--- src/rtl/demux_1x4_stream_pkg.sv ---
// Shared constants and types for the 1-to-4 round-robin stream demux.
package demux_1x4_stream_pkg;

  localparam int LANES = 4;

  typedef logic [1:0] lane_ptr_t;

  // Pointer advance: a row boundary restarts distribution at lane 0.
  function automatic lane_ptr_t next_ptr(input lane_ptr_t ptr, input logic last);
    return last ? lane_ptr_t'(0) : ptr + lane_ptr_t'(1);
  endfunction

endpackage

--- src/rtl/demux_1x4_stream_if.sv ---
// Stream bus for the demux: one upstream channel and four downstream lanes.
interface demux_1x4_stream_if
  import demux_1x4_stream_pkg::*;
#(
  parameter int WIDTH = 8
);

  logic                   in_valid;
  logic                   in_ready;
  logic [WIDTH-1:0]       in_data;
  logic                   in_last;
  logic [LANES-1:0]       out_valid;
  logic [LANES-1:0]       out_ready;
  logic [LANES*WIDTH-1:0] out_data;

  modport slave (
    input  in_valid, in_data, in_last, out_ready,
    output in_ready, out_valid, out_data
  );

  modport master (
    output in_valid, in_data, in_last, out_ready,
    input  in_ready, out_valid, out_data
  );

endinterface

--- src/rtl/demux_1x4_stream_lane_buf.sv ---
// One-entry lane buffer: data register plus full flag, cleared by rst or clear.
module demux_lane_buf #(
  parameter int WIDTH = 8
) (
  input  logic             clk,
  input  logic             rst,
  input  logic             clear,
  input  logic             load,
  input  logic [WIDTH-1:0] load_data,
  input  logic             drain,
  output logic             full,
  output logic [WIDTH-1:0] data
);

  logic             full_reg;
  logic [WIDTH-1:0] data_reg;

  // load only arrives while empty, so it never collides with a drain
  always_ff @(posedge clk) begin
    if (rst || clear) begin
      full_reg <= 1'b0;
    end else if (load) begin
      full_reg <= 1'b1;
    end else if (drain) begin
      full_reg <= 1'b0;
    end
  end

  // Data is a don't-care while empty, so it carries no reset.
  always_ff @(posedge clk) begin
    if (load) begin
      data_reg <= load_data;
    end
  end

  assign full = full_reg;
  assign data = data_reg;

endmodule

--- src/rtl/demux_1x4_stream.sv ---
// Round-robin 1-to-4 stream demux with per-lane one-entry buffers.
// Optional synchronous flush port enabled by defining DEMUX_FLUSH_EN.
module demux_1x4_stream
  import demux_1x4_stream_pkg::*;
#(
  parameter int WIDTH = 8
) (
  input  logic clk,
  input  logic rst,
`ifdef DEMUX_FLUSH_EN
  input  logic flush,
`endif
  demux_1x4_stream_if.slave bus
);

  logic             clear;
  lane_ptr_t        ptr_reg;
  logic [LANES-1:0] full;
  logic [WIDTH-1:0] lane_data [LANES];
  logic             accept;

`ifdef DEMUX_FLUSH_EN
  assign clear = flush;
`else
  assign clear = 1'b0;
`endif

  // Ready depends only on local state (and flush), never on out_ready.
  assign bus.in_ready = !full[ptr_reg] && !clear;
  assign accept       = bus.in_valid && bus.in_ready;

  always_ff @(posedge clk) begin
    if (rst || clear) begin
      ptr_reg <= '0;
    end else if (accept) begin
      ptr_reg <= next_ptr(ptr_reg, bus.in_last);
    end
  end

  generate
    for (genvar gi = 0; gi < LANES; gi++) begin : g_lane
      demux_lane_buf #(
        .WIDTH (WIDTH)
      ) u_lane (
        .clk       (clk),
        .rst       (rst),
        .clear     (clear),
        .load      (accept && (ptr_reg == lane_ptr_t'(gi))),
        .load_data (bus.in_data),
        .drain     (bus.out_ready[gi]),
        .full      (full[gi]),
        .data      (lane_data[gi])
      );

      assign bus.out_valid[gi]                 = full[gi];
      assign bus.out_data[gi*WIDTH +: WIDTH]   = lane_data[gi];
    end
  endgenerate

endmodule
--- src/flat_wrapper.sv ---
// flat-port wrapper written by rule: the top's interface ports become plain ports
module demux_1x4_stream_flat import demux_1x4_stream_pkg::*;
#(
  parameter int WIDTH = 8
)
  (clk, rst, bus_in_valid, bus_in_data, bus_in_last, bus_out_ready, bus_in_ready, bus_out_valid, bus_out_data);
  demux_1x4_stream_if #(.WIDTH(WIDTH)) bus_i ();
  input  logic clk;
  input  logic rst;
  input wire logic [$bits(bus_i.in_valid)-1:0] bus_in_valid;
  input wire logic [$bits(bus_i.in_data)-1:0] bus_in_data;
  input wire logic [$bits(bus_i.in_last)-1:0] bus_in_last;
  input wire logic [$bits(bus_i.out_ready)-1:0] bus_out_ready;
  output wire logic [$bits(bus_i.in_ready)-1:0] bus_in_ready;
  output wire logic [$bits(bus_i.out_valid)-1:0] bus_out_valid;
  output wire logic [$bits(bus_i.out_data)-1:0] bus_out_data;
  assign bus_i.in_valid = bus_in_valid;
  assign bus_i.in_data = bus_in_data;
  assign bus_i.in_last = bus_in_last;
  assign bus_i.out_ready = bus_out_ready;
  assign bus_in_ready = bus_i.in_ready;
  assign bus_out_valid = bus_i.out_valid;
  assign bus_out_data = bus_i.out_data;
  demux_1x4_stream #(.WIDTH(WIDTH)) u_core (.clk(clk), .rst(rst), .bus(bus_i));
endmodule
--- config.mk ---
export PLATFORM = ihp-sg13g2
export DESIGN_NAME = demux_1x4_stream_flat
export DESIGN_NICKNAME = d
export VERILOG_FILES = /design/src/rtl/demux_1x4_stream_pkg.sv /design/src/rtl/demux_1x4_stream_if.sv /design/src/rtl/demux_1x4_stream_lane_buf.sv /design/src/rtl/demux_1x4_stream.sv /design/src/flat_wrapper.sv
export SDC_FILE = /design/constraint.sdc
export NUM_CORES = 1
export LEC_CHECK = 0
export BUFFER_PORTS_ARGS = -buffer_cell sg13g2_buf_1
export CAP_MARGIN = 25
export CORE_MARGIN = 20
export CORE_UTILIZATION = 33
export DETAILED_ROUTE_END_ITERATION = 10
export PLACE_DENSITY = 0.57
export SYNTH_ARGS = -nofsm -noshare
export SYNTH_HDL_FRONTEND = slang
export SYNTH_SLANG_ARGS = --single-unit
--- constraint.sdc ---
create_clock -name clk -period 1.4 [get_ports clk]
set_input_delay 0.21 -clock clk [delete_from_list [all_inputs] [get_ports clk]]
set_output_delay 0.21 -clock clk [all_outputs]
set_load 0.03 [all_outputs]
==> impl_metrics.tcl <==
set metrics [dict create \
    drive_gt1_share_pct 6.70 \
    dieArea_mm2 0.0176 \
    synth_xor_area_share_pct 0 \
    core_area_mm2 0.00801 \
    cts_setup_buffers 0 \
    p_leak_nw 291 \
    grt_pass1_wl_um 8080 \
    antenna_found_initial 0 \
    wl_metal4_um 41 \
    yosysSeqAreaShare_pct 65.5 \
    portBuffers 52 \
    finalCritPeriodShare_pct 85.2 \
    synth.distinct_cells 19 \
    layout.nets 225 \
    synth_top_area_cell "dfrbpq_1" \
    dieHeight_um 133 \
    crit_fanout 8 \
    finalSetupTns_ns 0 \
    fmax_mhz 838 \
    synth_top_cell_area_share_pct 65.5 \
    synth_comb_area_leader "multiplexers" \
    via_per_inst 4.89 \
    cts_root_buffer "buf_4" \
    synthCells 113 \
    end_kind "output port" \
    initial_core_util_pct 35.5 \
    worst_slew_pin_slew_ns 0.257 \
    highest_layer "Metal4" \
    num_rows 23 \
    grt.total_usage_pct 4.51 \
    place_congestion 0.533 \
    cts-hold-fix-buffers 0 \
    diodes 0 \
    ant_nets 0 \
    synth_compound_area_share_pct 2.94 \
    metal2_length_um 2800 \
    cp.required_ns 1.19 \
    synth_area_per_cell_um2 25.1 \
    synthMuxAreaShare_pct 21.7 \
    netlist_area_mm2 0.00284 \
    tritoncts "built" \
    dr.pass1.iters 4 \
    drc 0 \
    num_vias 1022 \
    cp_data_arrival_time_ns 0.98 \
    clkTransAtPathRegs_ns 0.04 \
    min_period_ns 1.19 \
    die_width_um 133 \
    synthSimpleGateAreaFrac_pct 5.94 \
    yosys-top-cells-area "dfrbpq_1 (66%), mux2_1 (22%), a21oi_1 (1.9%)" \
    overflow 0 \
    drv_fanout 0 \
    clk_latency_ns 0.22 \
    criticalPathCategory "reg2out" \
    setup_violations 0 \
    cts_resized 0 \
    routed-wl-metal3_um 2550 \
    ys_warn_count 1 \
    ir_drop_mv 3.28 \
    final_max_slew_viol_count 0 \
    maxSlewHeadroom_pct 89.7 \
    status "finished, final reports clean" \
    grt_max_degree 9 \
    total_power_w 0.00281 \
    place_hpwl_um 4280 \
    skew_ns 0.00263 \
    areaGrowthSynthToFinish_pct 26.8 \
    rsz0062_at_grt "false" \
    clock_path_buffers 2 \
    ys_ff_latch 38 \
    grt_pass1_vias 1139 \
    taps 0 \
    hold_violations 0 \
    crit_path_start_kind "flop" \
    ioPinCount 53 \
    min_path_type "in2reg" \
    power.density_mw_per_mm2 780 \
    drt_iter0_markers 33 \
    largest_register_ffs 32 \
    cts_sinks 38 \
    wirelength_um 5390 \
    avgRoutedWirePerCell_um 25.8 \
    fill_cells 478 \
    numCtsBuffers 9 \
    cts-htree-levels 3 \
    cap_violations 0 \
]
## worst paths after layout
kind,startpoint,slack [ns],endpoint,cells after the start
worst max-delay path,u_core.ptr_reg[0],0.21,bus_in_ready,5
worst min-delay path,bus_out_ready[1],0.19,u_core.g_lane[1].u_lane.full,3
worst max register to register,u_core.ptr_reg[1],0.35,u_core.g_lane[3].u_lane.data[4],4
worst min register to register,u_core.g_lane[2].u_lane.data[0],0.32,u_core.g_lane[2].u_lane.data[0],1
## metal layers
layer   global-route usage, %  vias to the layer above
Metal2                   10.9                      445
Metal5                      0                        -
Metal3                   7.50                        8
Metal1                      -                      569
Metal4                      0                        0
## worst max-delay path, stage by stage (launching register included)
cell and delay, ns:
dfrbpq_1 0.25, nor2_1 0.12, nand2b_1 0.11, nand2_1 0.06
o21ai_1 0.05, buf_1 0.17
## per-stage QoR
| stage | utilization (%) | instances | setup WS, ns | hold WS, ns | area, um^2 |
|---|---|---|---|---|---|
| after floorplan | - | 150 | 0.507 | 0.263 | 3110 |
| after global placement | 43.2 | 198 | 0.326 | 0.307 | 3460 |
| after detailed placement | 43.2 | 198 | 0.280 | 0.309 | 3460 |
| after CTS | 45.0 | 209 | 0.192 | 0.179 | 3600 |
| after global routing | 45.0 | 209 | 0.0996 | 0.184 | 3600 |
| final | 45.0 | 209 | 0.207 | 0.190 | 3600 |
## layout make-up
cell class / instances / area, um^2 / area share, %
Sequential cell: 38 / 1860 / 51.7
Multi-Input combinational cell: 62 / 869 / 24.1
Timing Repair Buffer: 56 / 434 / 12.0
Tie cell: 38 / 276 / 7.65
Clock buffer: 9 / 131 / 3.63
Inverter: 4 / 21.8 / 0.604
Clock inverter: 2 / 10.9 / 0.302
## synth_stat cells
library cell and count:
dfrbpq_1 38, mux2_1 34, a21oi_1 6, buf_1 4, inv_1 4, nand2b_1 4
nor2_1 4, buf_4 3, nor2b_1 3, and2_1 2, nand2_1 2, o21ai_1 2
a22oi_1 1, buf_2 1, nand3b_1 1, nor2b_2 1, nor3_1 1, or2_1 1
tiehi 1
## cells in the final DEF (no fill, tap or decap), drive strengths merged
cell    count
a21oi       6
a22oi       1
and2        2
buf        65
dfrbpq     38
inv         6
mux2       34
nand2       2
nand2b      4
nand3b      1
nor2        4
nor2b       4
nor3        1
o21ai       2
or2         1
tiehi      38
## logic make-up after synthesis
family / count (synthesis)
flip-flops: 38
multiplexers: 34
other: 1
AND/OR/NAND/NOR: 19
AO/OA/AOI/OAI: 9
buffers and inverters: 12
## where the power goes
group	internal, W	switching [W]
Combinational	0.000191	0.000326
Clock	0.000240	0.000238
Sequential	0.00175	0.0000679
Total	0.00218	0.000632
(Power assumes the default switching activity.)
